===== config.mk =====
export PLATFORM = asap7
export DESIGN_NAME = program_loader
export DESIGN_NICKNAME = d
export VERILOG_FILES = /design/src/rtl/risc_isa_pkg.sv /design/src/rtl/instr_encoder.sv /design/src/rtl/program_loader.sv
export SDC_FILE = /design/constraint.sdc
export NUM_CORES = 1
export LEC_CHECK = 0
export BUFFER_PORTS_ARGS = -buffer_cell BUFx2_ASAP7_75t_R
export CORE_MARGIN = 2
export CORE_UTILIZATION = 35
export CORNER = BC
export CTS_CLUSTER_DIAMETER = 30
export DETAILED_ROUTE_END_ITERATION = 8
export GPL_ROUTABILITY_DRIVEN = 1
export SYNTH_ARGS = -nofsm -noshare
export SYNTH_HDL_FRONTEND = slang
export SYNTH_SLANG_ARGS = --single-unit

===== constraint.sdc =====
# times in ps, capacitances in fF
create_clock -name clk -period 380 [get_ports clk]
set_input_delay 19 -clock clk [delete_from_list [all_inputs] [get_ports clk]]
set_output_delay 19 -clock clk [all_outputs]
set_load 1 [all_outputs]

===== src/rtl/risc_isa_pkg.sv =====
// Instruction-set constants shared by the program loader and the instruction decoder.
// Covers opcode values, the R/I-type split point and the 16-bit word field layout.
package risc_isa_pkg;

    localparam logic [3:0] OP_ADD   = 4'b0000;
    localparam logic [3:0] OP_SUB   = 4'b0001;
    localparam logic [3:0] OP_AND   = 4'b0010;
    localparam logic [3:0] OP_OR    = 4'b0011;
    localparam logic [3:0] OP_SLT   = 4'b0100;
    localparam logic [3:0] OP_BEQ   = 4'b0101;
    localparam logic [3:0] OP_LOAD  = 4'b0110;
    localparam logic [3:0] OP_STORE = 4'b0111;

    // Opcodes below this value are R-type; the rest carry a 4-bit immediate.
    localparam logic [3:0] R_TYPE_LIMIT = 4'b0101;

    localparam int unsigned OPCODE_LSB = 12;
    localparam int unsigned RS_LSB     = 8;
    localparam int unsigned RT_LSB     = 4;
    localparam int unsigned LOW_LSB    = 0;
    localparam int unsigned FIELD_W    = 4;

    typedef enum logic [1:0] {
        StIdle,
        StLoad,
        StDone
    } loader_state_e;

    function automatic logic is_r_type(input logic [3:0] opcode);
        return opcode < R_TYPE_LIMIT;
    endfunction

endpackage


===== src/rtl/instr_encoder.sv =====
// Combinational packer from instruction fields to a 16-bit instruction word.
// Flags I-type immediates that do not fit the 4-bit field; the word keeps the low nibble.
module instr_encoder
    import risc_isa_pkg::*;
(
    input  logic [3:0]  opcode_i,
    input  logic [3:0]  rs_i,
    input  logic [3:0]  rt_i,
    input  logic [3:0]  rd_i,
    input  logic [7:0]  imm_i,
    output logic [15:0] word_o,
    output logic        imm_err_o
);

    always_comb begin
        word_o                          = '0;
        imm_err_o                       = 1'b0;
        word_o[OPCODE_LSB +: FIELD_W]   = opcode_i;
        word_o[RS_LSB +: FIELD_W]       = rs_i;
        word_o[RT_LSB +: FIELD_W]       = rt_i;
        if (is_r_type(opcode_i)) begin
            word_o[LOW_LSB +: FIELD_W] = rd_i;
        end else begin
            word_o[LOW_LSB +: FIELD_W] = imm_i[3:0];
            imm_err_o                  = |imm_i[7:4];
        end
    end

endmodule


===== src/rtl/program_loader.sv =====
// Streams encoded instructions into instruction memory, one registered write per accepted beat.
// A load runs from start until in_last or until DEPTH words have been written.
module program_loader
    import risc_isa_pkg::*;
#(
    parameter int unsigned ADDR_W = 8,
    parameter int unsigned DEPTH  = 256
) (
    input  logic              clk,
    input  logic              rst,
    input  logic              start,
    input  logic              in_valid,
    output logic              in_ready,
    input  logic              in_last,
    input  logic [3:0]        in_opcode,
    input  logic [3:0]        in_rs,
    input  logic [3:0]        in_rt,
    input  logic [3:0]        in_rd,
    input  logic [7:0]        in_imm,
    output logic              mem_we,
    output logic [ADDR_W-1:0] mem_addr,
    output logic [15:0]       mem_wdata,
    output logic              busy,
    output logic              done,
    output logic              full,
    output logic              imm_err,
    output logic [ADDR_W:0]   word_count
);

    localparam logic [ADDR_W:0] LAST_PTR = (ADDR_W + 1)'(DEPTH - 1);

    loader_state_e     state_q, state_d;
    logic [ADDR_W:0]   ptr_q, ptr_d;
    logic              full_q, full_d;
    logic              imm_err_q, imm_err_d;
    logic              mem_we_q, mem_we_d;
    logic [ADDR_W-1:0] mem_addr_q, mem_addr_d;
    logic [15:0]       mem_wdata_q, mem_wdata_d;

    logic [15:0]       enc_word;
    logic              enc_err;
    logic              accept;

    instr_encoder u_encoder (
        .opcode_i  (in_opcode),
        .rs_i      (in_rs),
        .rt_i      (in_rt),
        .rd_i      (in_rd),
        .imm_i     (in_imm),
        .word_o    (enc_word),
        .imm_err_o (enc_err)
    );

    assign in_ready = (state_q == StLoad) && !start;
    assign accept   = in_valid && in_ready;

    always_comb begin
        state_d     = state_q;
        ptr_d       = ptr_q;
        full_d      = full_q;
        imm_err_d   = imm_err_q;
        mem_we_d    = accept;
        mem_addr_d  = mem_addr_q;
        mem_wdata_d = mem_wdata_q;

        if (accept) begin
            mem_addr_d  = ptr_q[ADDR_W-1:0];
            mem_wdata_d = enc_word;
            ptr_d       = ptr_q + 1'b1;
            if (enc_err) begin
                imm_err_d = 1'b1;
            end
            if (in_last) begin
                state_d = StDone;
            end else if (ptr_q == LAST_PTR) begin
                state_d = StDone;
                full_d  = 1'b1;
            end
        end

        // accept is already masked by start, so a restart never collides with a write here.
        if (start) begin
            state_d   = StLoad;
            ptr_d     = '0;
            full_d    = 1'b0;
            imm_err_d = 1'b0;
        end
    end

    always_ff @(posedge clk) begin
        if (rst) begin
            state_q     <= StIdle;
            ptr_q       <= '0;
            full_q      <= 1'b0;
            imm_err_q   <= 1'b0;
            mem_we_q    <= 1'b0;
            mem_addr_q  <= '0;
            mem_wdata_q <= '0;
        end else begin
            state_q     <= state_d;
            ptr_q       <= ptr_d;
            full_q      <= full_d;
            imm_err_q   <= imm_err_d;
            mem_we_q    <= mem_we_d;
            mem_addr_q  <= mem_addr_d;
            mem_wdata_q <= mem_wdata_d;
        end
    end

    assign mem_we     = mem_we_q;
    assign mem_addr   = mem_addr_q;
    assign mem_wdata  = mem_wdata_q;
    assign busy       = (state_q == StLoad);
    assign done       = (state_q == StDone);
    assign full       = full_q;
    assign imm_err    = imm_err_q;
    assign word_count = ptr_q;

endmodule

After elaboration in Yosys (flattened, before gate mapping)
Index checks and enable logic that the tools add are counted.
{ "classes": {"n_lt_le_gt_ge": 1, "bitwise_logic": 1, "eq_ne": 3, "n_reduce_logical": 12, "addsub": 1, "mux": 6} }
{ "ops": {"columns": ["cell", "count"], "rows": [
  ["$add 9x1->9 const B", 1],
  ["$eq 9x8->1 const B", 1],
  ["$reduce_and 2->1", 3],
  ["$lt 4x3->1 const B", 1],
  ["$mux 2", 2],
  ["$mux 4", 1],
  ["$reduce_bool 2->1", 2],
  ["$reduce_or 4->1", 1],
  ["$mux 1", 3],
  ["$reduce_and 3->1", 1],
  ["$reduce_bool 3->1", 1],
  ["$eq 2x1->1 const B", 1],
  ["$eq 2x2->1 const B", 1],
  ["$logic_and 1x1->1", 2],
  ["$reduce_or 2->1", 1],
  ["$logic_not 1->1", 1],
  ["$not 1->1", 1]
]} }
{ "totals": {"word_cells": 32, "reg_bits": 38, "output_inout_bits": 39} }

Depth between registers and ports, before layout
Gate-level depths: netlist (run 1).
{ "depth": {"depth_word": 5, "ltp_mapped": 6, "ltp_nobuf": 5} }

Cells and area by module
Synthesis (run 1) repeated with hierarchy kept, for this count alone.
{ "hier_totals": {"cells_unflattened": 211, "hier_area_um2": 25.894} }
{ "by_module_without_submodules": {"columns": ["module", "cells_each", "area_per_inst_um2", "n_inst"], "rows": [
  ["program_loader", 185, 23.576, 1],
  ["instr_encoder", 26, 2.318, 1]
]} }

Least setup slack after synthesis (run 1)
OpenSTA, ideal clock, no wires.
{ "synth_path": {"kind": "register to register", "from": "reg ptr_q[1] (netlist: word_count[1])", "to": "reg ptr_q[7] (netlist: word_count[7])", "setup_time_ps": 15.3, "stages_incl_launch_ff": 6, "slack_ps": 185.9, "t_arrival_ps": 178.9, "t_required_ps": 364.7, "path_buffers": 0, "path_cell_list": "DFFHQNx1 OR2x2 OR5x2 OR5x1 OAI21x1 AND3x2"} }
{ "synth_via": {"elab_chain_cells": 1} }
{ "synth_lines": {"columns": ["element", "line_no", "source"], "rows": [
  ["start: declaration", "program_loader.sv:33", "logic [ADDR_W:0] ptr_q, ptr_d;"],
  ["start signal: assignment", "program_loader.sv:101", "ptr_q <= ptr_d;"],
  ["$add 9x1->9", "program_loader.sv:69", "ptr_d = ptr_q + 1'b1;"]
]} }
No other way between the ends.
A chain may end at the register's enable or synchronous reset.

Final worst setup path (run 1)
{ "layout_path": {"from": "reg state_q[0]", "to": "reg mem_wdata_q[3] (netlist: mem_wdata[3])"} }
{ "layout_via": {"elab_chain_cells": 3} }
{ "layout_lines": {"columns": ["element", "line_no", "source"], "rows": [
  ["start: declaration", "program_loader.sv:32", "loader_state_e state_q, state_d;"],
  ["start signal: assignment", "program_loader.sv:92", "state_q <= StIdle;"],
  ["start signal: assignment", "program_loader.sv:100", "state_q <= state_d;"],
  ["$eq 2x1->1", "program_loader.sv:54", "assign in_ready = (state_q == StLoad) && !start;"],
  ["$logic_and 1x1->1", "program_loader.sv:54", null],
  ["$logic_and 1x1->1", "program_loader.sv:55", "assign accept = in_valid && in_ready;"],
  ["end signal: assignment", "program_loader.sv:106", "mem_wdata_q <= mem_wdata_d;"],
  ["end: declaration", "program_loader.sv:38", "logic [15:0] mem_wdata_q, mem_wdata_d;"]
]} }
No other way between the ends.

==> results.sh, run 1 <==
export IMPL_overflow=0
export IMPL_hold_violations=0
export IMPL_ir_worst_vdd_v=0.00201
export IMPL_start_util_pct=36.3
export IMPL_worstPathMaxFanout=35
export IMPL_cap_viol_max_count=0
export IMPL_timing_fmax_ghz=4.44
export IMPL_port_buffers=67
export IMPL_post_cts_resized=0
export IMPL_pwr_share_comb_pct=15.1
export IMPL_netlist_area_sq_um=24.1
export IMPL_drive_above_1_share_pct=50.6
export IMPL_dp_hpwl_um=421
export IMPL_powerDensity_nw_per_um2=8760
export IMPL_tightest_slew_ps=181
export IMPL_cp_slowest_cell="AND4x1"
export IMPL_criticalPathCategory="reg2reg"
export IMPL_wl_m3_um=212
export IMPL_yosys_warnings=1
export IMPL_synth_area_leader_cell="DFFHQNx1"
export IMPL_power_frac_clock_pct=26.0
export IMPL_boundaryPins=68
export IMPL_min_path_type="in2reg"
export IMPL_final_util_pct=46.7
export IMPL_cts_sinks=38
export IMPL_synth_top_area_share_pct=46.0
export IMPL_die_area_sq_um=151
export IMPL_critical_path_max_stage_delay_ps=75
export IMPL_p_int_mw=0.205
export IMPL_insertion_delay_ps=37
export IMPL_post_route_period_util_pct=59.3
export IMPL_finalMaxSlewViolations=0
export IMPL_synth_area_per_cell_sq_um=0.126
export IMPL_wirelength_um=525
export IMPL_ys_seq_elements=38
export IMPL_yosysSeqAreaShare_pct=46.0
export IMPL_htreeDepth=2
export IMPL_vias=1780
export IMPL_numCtsBuffers=5
export IMPL_antenna_left=0
export IMPL_synth_area_leaders="DFFHQNx1 (46%), OA211x2 (11%), INVx1 (8.5%), NAND2x1 (5.4%), OR2x2 (5.4%)"
export IMPL_grt_max_degree=36
export IMPL_rsz0062_at_grt="false"
export IMPL_wl_per_cell_um=1.63
export IMPL_die_h_um=12.3
export IMPL_grt_pass1_vias=1714
export IMPL_grt_pass1_wl_um=843
export IMPL_drc=0
export IMPL_synthToLayoutAreaGrowth_pct=28.8
export IMPL_min_period_ps=225
export IMPL_clock_skew_ps=2.65
export IMPL_diodes=0
export IMPL_crit_chain="INVx1 > AND4x1 > OA211x2 > AOI211x1"
export IMPL_p_sw_mw=0.0672
export IMPL_place_congestion=0.507
export IMPL_cts_tree="built"
export IMPL_clk_path_buf_depth=2
export IMPL_critical_path_buf_inv_count=1
export IMPL_power_leakage_nw=19.4
export IMPL_critPathLaunchType="flop"
export IMPL_drt_iter0_markers=34
export IMPL_die_x_um=12.3
export IMPL_status="completed"
export IMPL_cts_hold_buf=6
export IMPL_m2_length_um=217
export IMPL_fp_row_count=30
export IMPL_worstSetupEndpointType="flop"
export IMPL_seqPwrFrac_pct=58.9
export IMPL_drt_first_pass_iters=2
export IMPL_crit_family="compound AO/OA/AOI/OAI gates"
export IMPL_syn_inst=192
export IMPL_ys_types=26
export IMPL_grt_util_all_layers_pct=4.34
export IMPL_fin_setup_tns_ps=0
export IMPL_cts_root_buf="BUFx2"
export IMPL_routed_wl_m4_um=45
export IMPL_setup_violations=0
export IMPL_core_sq_um=66.5
export IMPL_slew_headroom_pct=43.5
export IMPL_fin_nets=293
export IMPL_via_per_inst=5.51
export IMPL_swShare_pct=24.7
export IMPL_clk_pin_slew_ps=24
export IMPL_synth_fp_nets=221
export IMPL_critical_path_arrival_ps=251
export IMPL_crit_required_ps=406
export IMPL_cts_setup_buffers=0
## sequential cells by signal, summed over array words and instances, names as in the netlist
name,flops
full,1
imm_err,1
mem_we,1
state_q,2
mem_addr,8
word_count,9
mem_wdata,16
## cell usage in the layout, fill, tap and decap left out, drive strengths merged
cell type	n
NOR2	5
AOI211	4
AND4	1
BUF	80
OR5	3
NAND2	15
AOI21	3
OR2	16
OA211	23
OR4	4
OA21	4
OAI21	3
AND3	7
INV	47
OR3	1
AND2	5
DFFHQN	38
XNOR2	2
AO21	1
AO22	1
## power by group through the flow
stage          registers, mW  logic (mW)  clock network (mW)
3_5_place_dp           0.166      0.0403                   0
4_1_cts                0.160      0.0417              0.0725
3_3_place_gp           0.166      0.0403                   0
6_report               0.160      0.0411              0.0706
5_1_grt                0.161      0.0440              0.0769
2_1_floorplan          0.166      0.0243                   0
## cells by family after synthesis
family | count (synthesis) | share of synthesized area, %
flip-flops | 38 | 46.0
XOR/XNOR | 2 | 1.39
AND/OR/NAND/NOR | 57 | 21.7
buffers and inverters | 56 | 11.4
AO/OA/AOI/OAI | 39 | 19.5
## final cells by class
cell class                      count  area [sq um]
Clock buffer                        6         0.481
Multi-Input combinational cell     98          10.3
Sequential cell                    38          11.1
Fill cell                         390          35.4
Inverter                           47          2.06
Timing Repair Buffer               74          5.39
Tap cell                           60          1.75
## layer usage
| metal | track usage (%) | up-vias | share of wire (%) |
|---|---|---|---|
| M5 | 2.41 | 0 | 9.5 |
| M1 | - | 753 | - |
| M2 | 9.12 | 884 | 41 |
| M4 | 2.17 | 45 | 8.6 |
| M7 | 0 | - | 0 |
| M6 | 0 | 0 | 0 |
| M3 | 7.71 | 98 | 40 |
## cell usage after synthesis (all sizes together)
| master | number |
|---|---|
| AND2 | 5 |
| AND3 | 7 |
| AND4 | 1 |
| AO21 | 1 |
| AO22 | 1 |
| AOI21 | 3 |
| AOI211 | 4 |
| BUF | 9 |
| DFFHQN | 38 |
| INV | 47 |
| NAND2 | 15 |
| NOR2 | 5 |
| OA21 | 4 |
| OA211 | 23 |
| OAI21 | 3 |
| OR2 | 16 |
| OR3 | 1 |
| OR4 | 4 |
| OR5 | 3 |
| XNOR2 | 2 |
## through the flow
step	worst slack [ps]	area (sq um)	hold slack (ps)	instances	power [mW]
floorplan	186	24.1	23.4	192	0.190
global placement	157	30.0	35.9	310	0.207
detailed placement	156	30.0	36.6	310	0.207
CTS	151	31.0	0.116	322	0.274
global route	141	31.0	6.46	323	0.281
finish	155	31.0	6.75	323	0.272
## worst paths after layout
check	start	endpoint	slack, ps	depth (start not counted)
hold reg to reg	imm_err$_SDFFE_PP0P_	imm_err$_SDFFE_PP0P_	37	1
hold / removal	rst	mem_wdata[3]$_SDFFE_PP0P_	7	3
setup reg to reg	state_q[0]$_SDFFE_PP0P_	mem_wdata[3]$_SDFFE_PP0P_	155	4
setup / recovery	state_q[0]$_SDFFE_PP0P_	mem_wdata[3]$_SDFFE_PP0P_	155	4
## tightest hold or removal path: stages
cell      delay (ps)
BUFx2             10
BUFx2             20
AOI211x1           9
Note: power is estimated with default switching activity, not from simulation.
==> run 2, diff against run 1 <==
==> constraint.sdc (replaced) <==
# times in ps, capacitances in fF
create_clock -name clk -period 200 [get_ports clk]
set_input_delay 10 -clock clk [delete_from_list [all_inputs] [get_ports clk]]
set_output_delay 10 -clock clk [all_outputs]
set_load 1 [all_outputs]
==> run 2 against run 1 <==
  * Die area unchanged
  * Sequential share of layout area decreased by 1.2 points
  * Setup slack worse by 150 ps
  * Sequential cell count stayed put
  * Clock skew increased by 0.11 ps
  * First-iteration DRC count rose by 97%
  * Largest power group unchanged
  * Wire length rose by 3.6%
  * Clock power increased by 91%
  * Utilization is 1.6 points higher
  * Critical path type unchanged
==> results.sh, run 2 (synthesis gave the netlist of run 1 again) <==
export IMPL_status="completed"
export IMPL_crit_required_ps=230
export IMPL_power_leakage_nw=20.7
export IMPL_holdPathEnd="full$_SDFFE_PP0P_"
export IMPL_pwr_share_comb_pct=15.6
export IMPL_holdWs_ps=1.44
export IMPL_numCtsBuffers=5
export IMPL_critPathLaunchType="flop"
export IMPL_r2r_end="word_count[7]$_SDFFE_PP0P_"
export IMPL_final_area_sq_um=32.1
export IMPL_post_cts_resized=0
export IMPL_port_buffers=67
export IMPL_reg2reg_slack_ps=8
export IMPL_min_period_ps=192
export IMPL_hold_violations=0
export IMPL_clock_skew_ps=2.76
export IMPL_htreeDepth=2
export IMPL_drt_first_pass_iters=3
export IMPL_post_route_period_util_pct=96.1
export IMPL_fin_nets=306
export IMPL_wirelength_um=544
export IMPL_diodes=0
export IMPL_start_util_pct=36.3
export IMPL_cap_viol_max_count=0
export IMPL_cts_hold_buf=12
export IMPL_hold_depth=4
export IMPL_overflow=0
export IMPL_vias=1825
export IMPL_cts_tree="built"
export IMPL_crit_chain="OR2x2 > OR5x2 > OR5x1 > OAI21x1 > AND3x2"
export IMPL_layout_common_cells="BUFx2 (86), INVx1 (47), DFFHQNx1 (38)"
export IMPL_hp_start="in_last"
export IMPL_worstSetupEndpointType="flop"
export IMPL_die_area_sq_um=151
export IMPL_powerDensity_nw_per_um2=16200
export IMPL_fp_row_count=30
export IMPL_timing_fmax_ghz=5.20
export IMPL_fin_setup_tns_ps=0
export IMPL_die_x_um=12.3
export IMPL_clk_path_buf_depth=2
export IMPL_grt_max_degree=22
export IMPL_grt_pass1_vias=1669
export IMPL_swShare_pct=24.9
export IMPL_drive_above_1_share_pct=53.1
export IMPL_slew_headroom_pct=72.1
export IMPL_seqCellArea_sq_um=11.1
export IMPL_setup_ws_ps=7.71
export IMPL_criticalPathCategory="reg2reg"
export IMPL_insertion_delay_ps=37
export IMPL_drc=0
export IMPL_nFillCells=378
export IMPL_ir_worst_vdd_v=0.00393
export IMPL_p_sw_mw=0.130
export IMPL_largest_reg_flops=16
export IMPL_boundaryPins=68
export IMPL_rsz0062_at_grt="false"
export IMPL_worstPathMaxFanout=7
export IMPL_regToRegStartpoint="word_count[1]$_SDFFE_PP0P_"
export IMPL_seqPwrFrac_pct=58.4
export IMPL_grt_util_all_layers_pct=4.47
export IMPL_finalMaxSlewViolations=0
export IMPL_place_congestion=0.512
export IMPL_antenna_left=0
export IMPL_critical_path_max_stage_delay_ps=47
export IMPL_dp_hpwl_um=434
export IMPL_die_h_um=12.3
export IMPL_wl_per_cell_um=1.61
export IMPL_core_sq_um=66.5
export IMPL_tightest_slew_ps=89.2
export IMPL_p_int_mw=0.391
export IMPL_multiInputGateArea_sq_um=10.3
export IMPL_final_common_cell="BUFx2"
export IMPL_reg2reg_depth=5
export IMPL_clk_pin_slew_ps=24
export IMPL_drt_iter0_markers=67
export IMPL_grt_pass1_wl_um=857
export IMPL_cts_sinks=38
export IMPL_critical_path_arrival_ps=222
export IMPL_pre_cts_ws_ps=6.12
export IMPL_cts_root_buf="BUFx2"
export IMPL_post_dp_cell_area_sq_um=30.7
export IMPL_via_per_inst=5.42
export IMPL_cp_slowest_cell="OR5x2"
export IMPL_synthToLayoutAreaGrowth_pct=33.3
export IMPL_power_frac_clock_pct=26.0
export IMPL_setup_violations=0
export IMPL_cts_setup_buffers=0
export IMPL_min_path_type="in2reg"
-- run 2: cell types whose count changed in the layout (fill, tap and decap cells not counted) --
cell and change:
BUFx3 +8, BUFx2 +7, BUFx4f -1
-- run 2: cell type report --
type | count | share of cell area [%]
clock buffers | 7 | 1.59
inverters | 47 | 6.40
multi-input cells | 98 | 32.0
flip-flops and latches | 38 | 34.5
well taps | 60 | 5.44
repair buffers | 87 | 20.1
-- run 2: stage by stage --
stage                     power [mW]  std cells  util [%]
after detailed placement       0.393        318      46.3
after global placement         0.393        318      46.3
after CTS                      0.525        337      48.3
final                          0.521        337      48.3
after floorplan                0.362        192         -
after global routing           0.539        337      48.3
-- run 2: worst max-delay path, delay by kind of cell, from the launching register on --
kind            cells  cell delay, ps
flops               1              41
simple gates        4             132
compound gates      1              11
-- run 2: worst max-delay path by stage --
stage	endpoint	cells past startpoint	slack (ps)	from
floorplan	word_count[7]$_SDFFE_PP0P_	5	6	word_count[1]$_SDFFE_PP0P_
CTS	word_count[7]$_SDFFE_PP0P_	5	8	word_count[1]$_SDFFE_PP0P_
detailed placement	word_count[7]$_SDFFE_PP0P_	5	6	word_count[1]$_SDFFE_PP0P_
global route	word_count[7]$_SDFFE_PP0P_	5	4	word_count[1]$_SDFFE_PP0P_
global placement	word_count[7]$_SDFFE_PP0P_	5	8	word_count[1]$_SDFFE_PP0P_
finish	word_count[7]$_SDFFE_PP0P_	5	8	word_count[1]$_SDFFE_PP0P_
-- run 2: routing by layer --
layer	track usage (%)	vias to the layer above	wire length, um	share of wire, %
M1	-	780	-	-
M2	9.78	900	221	41
M3	7.51	95	218	40
M4	2.12	50	46	8.5
M5	2.74	0	57	10
M6	0	0	0	0
M7	0	-	0	0
-- run 2: power by group through the flow --
stage          combinational (mW)  sequential (mW)  clock (mW)
2_1_floorplan              0.0462            0.316           0
3_3_place_gp               0.0775            0.316           0
3_5_place_dp               0.0775            0.316           0
4_1_cts                    0.0829            0.304       0.138
5_1_grt                    0.0870            0.305       0.147
6_report                   0.0815            0.304       0.135
==> run 3, diff against run 2 <==
--- a/config.mk
+++ b/config.mk
@@ -6,12 +6,15 @@
 export NUM_CORES = 1
 export LEC_CHECK = 0
 export BUFFER_PORTS_ARGS = -buffer_cell BUFx2_ASAP7_75t_R
+export CELL_PAD_IN_SITES_DETAIL_PLACEMENT = 0
+export CELL_PAD_IN_SITES_GLOBAL_PLACEMENT = 1
 export CORE_MARGIN = 2
-export CORE_UTILIZATION = 35
+export CORE_UTILIZATION = 34
 export CORNER = BC
 export CTS_CLUSTER_DIAMETER = 30
 export DETAILED_ROUTE_END_ITERATION = 8
 export GPL_ROUTABILITY_DRIVEN = 1
+export PLACE_DENSITY_LB_ADDON = 0.1
 export SYNTH_ARGS = -nofsm -noshare
 export SYNTH_HDL_FRONTEND = slang
 export SYNTH_SLANG_ARGS = --single-unit
==> run 3 against run 2 <==
  * Total power grew 0.51%
  * Sequential power about the same
  * Largest power group unchanged
  * Via count is 1.3% higher
  * Sequential cell count is the same
  * Critical path depth did not move
  * Sequential share of layout area down 0.37 points
  * Combinational power rose by 2%
  * Die area grew 2.0%
  * Wire length increased by 2.2%
  * Register-to-register slack about the same
  * Utilization decreased by 0.11 points
  * Worst hold slack better by 0.56 ps
==> results.sh, run 3 (synthesis gave the netlist of run 1 again) <==
export IMPL_hold_violations=0
export IMPL_cts_tree="built"
export IMPL_vias=1849
export IMPL_crit_chain="OR2x2 > OR5x2 > OR5x1 > OAI21x1 > AND3x2"
export IMPL_worstSetupEndpointType="flop"
export IMPL_wirelength_um=556
export IMPL_fin_nets=310
export IMPL_ir_worst_vdd_v=0.00330
export IMPL_cp_slowest_cell="OR5x2"
export IMPL_holdPathEnd="mem_wdata[2]$_SDFFE_PP0P_"
export IMPL_finalMaxSlewViolations=0
export IMPL_min_path_type="in2reg"
export IMPL_use_m3_pct=7.97
export IMPL_largest_reg_flops=16
export IMPL_r2r_end="word_count[7]$_SDFFE_PP0P_"
export IMPL_cts_setup_buffers=0
export IMPL_crit_required_ps=230
export IMPL_post_route_period_util_pct=96.6
export IMPL_start_util_pct=35.8
export IMPL_insertion_delay_ps=39
export IMPL_port_buffers=67
export IMPL_grt_pass1_wl_um=875
export IMPL_grt_busiest_layer="M2"
export IMPL_cts_sinks=38
export IMPL_htreeDepth=2
export IMPL_nFillCells=406
export IMPL_critPathLaunchType="flop"
export IMPL_powerDensity_nw_per_um2=16100
export IMPL_drt_iter0_markers=29
export IMPL_grt_util_m4_pct=2.56
export IMPL_drive_above_1_share_pct=53.7
export IMPL_overflow=0
export IMPL_grt_pass1_vias=1776
export IMPL_clk_pin_slew_ps=26
export IMPL_grt_max_degree=29
export IMPL_wl_per_cell_um=1.63
export IMPL_cts_hold_buf=16
export IMPL_via_per_inst=5.42
export IMPL_drt_first_pass_iters=3
export IMPL_cts_root_buf="BUFx2"
export IMPL_numCtsBuffers=5
export IMPL_critical_path_max_stage_delay_ps=47
export IMPL_synthToLayoutAreaGrowth_pct=34.8
export IMPL_m2_usage_pct=9.42
export IMPL_drc=0
export IMPL_cap_viol_max_count=0
export IMPL_die_area_sq_um=154
export IMPL_post_cts_resized=0
export IMPL_final_util_pct=48.2
export IMPL_tightest_slew_ps=86.8
export IMPL_dp_hpwl_um=442
export IMPL_fin_setup_tns_ps=0
export IMPL_slew_headroom_pct=72.9
export IMPL_place_congestion=0.517
export IMPL_final_common_cell="BUFx2"
export IMPL_regToRegStartpoint="word_count[1]$_SDFFE_PP0P_"
export IMPL_core_sq_um=67.4
export IMPL_critical_path_arrival_ps=223
export IMPL_reg2reg_slack_ps=7
export IMPL_min_period_ps=193
export IMPL_diodes=0
export IMPL_holdWs_ps=1.99
export IMPL_fp_row_count=30
export IMPL_criticalPathCategory="reg2reg"
export IMPL_timing_fmax_ghz=5.18
export IMPL_hp_start="in_rd[2]"
export IMPL_boundaryPins=68
export IMPL_grt_util_all_layers_pct=4.51
export IMPL_setup_violations=0
export IMPL_layout_common_cells="BUFx2 (90), INVx1 (47), DFFHQNx1 (38)"
export IMPL_die_x_um=12.4
export IMPL_clk_path_buf_depth=2
export IMPL_die_h_um=12.4
export IMPL_hold_depth=4
export IMPL_antenna_left=0
export IMPL_reg2reg_depth=5
export IMPL_status="completed"
export IMPL_power_leakage_nw=21.0
export IMPL_rsz0062_at_grt="false"
export IMPL_clock_skew_ps=4.17
export IMPL_worstPathMaxFanout=7
-- run 3: cell count changes in the layout (fill, tap and decap cells not counted) --
cell    before  now
BUFx3        8    7
BUFx2       86   90
BUFx6f       0    1
-- run 3: stage by stage --
| stage | area (sq um) | cells | setup slack, ps | power, mW |
|---|---|---|---|---|
| after global placement | 30.8 | 318 | 7.39 | 0.394 |
| after global routing | 32.5 | 341 | 2.25 | 0.541 |
| after floorplan | 24.1 | 192 | 5.87 | 0.362 |
| final | 32.5 | 341 | 6.85 | 0.524 |
| after CTS | 32.5 | 341 | 7.14 | 0.529 |
| after detailed placement | 30.8 | 318 | 6.34 | 0.394 |
-- run 3: critical path: cells and delay by family, from the launching register on --
kind	cells	cell delay, ps
and+or+nand+nor	4	131
AOI/OAI and AO/OA	1	12
DFF	1	41
-- run 3: cell type report --
type                    count  area [sq um]  share of cell area (%)
flip-flops and latches     38          11.1                    34.1
multi-input cells          98          10.3                    31.6
repair buffers             91          6.81                    21.0
inverters                  47          2.06                    6.33
well taps                  60          1.75                    5.39
clock buffers               7         0.510                    1.57
-- run 3: how the worst max path moves through the flow --
| stage | startpoint | endpoint | slack, ps | cells after the start |
|---|---|---|---|---|
| 4_1_cts | word_count[1]$_SDFFE_PP0P_ | word_count[7]$_SDFFE_PP0P_ | 7 | 5 |
| 6_report | word_count[1]$_SDFFE_PP0P_ | word_count[7]$_SDFFE_PP0P_ | 7 | 5 |
| 3_5_place_dp | word_count[1]$_SDFFE_PP0P_ | word_count[7]$_SDFFE_PP0P_ | 6 | 5 |
| 5_1_grt | word_count[1]$_SDFFE_PP0P_ | word_count[7]$_SDFFE_PP0P_ | 2 | 5 |
| 3_3_place_gp | word_count[1]$_SDFFE_PP0P_ | word_count[7]$_SDFFE_PP0P_ | 7 | 5 |
| 2_1_floorplan | word_count[1]$_SDFFE_PP0P_ | word_count[7]$_SDFFE_PP0P_ | 6 | 5 |
-- run 3: power by group --
group          switching [mW]  leakage, nW  internal, mW
combinational          0.0365         14.5        0.0465
sequential            0.00433         6.23         0.300
clock                  0.0900        0.304        0.0466
total                   0.131         21.0         0.393
-- run 3: metal layers --
metal  part of all wire (%)  routed length (um)
M2                       40                 225
M3                       40                 222
M4                       11                  63
M5                      7.9                  44
M6                        0                   0
M7                        0                   0
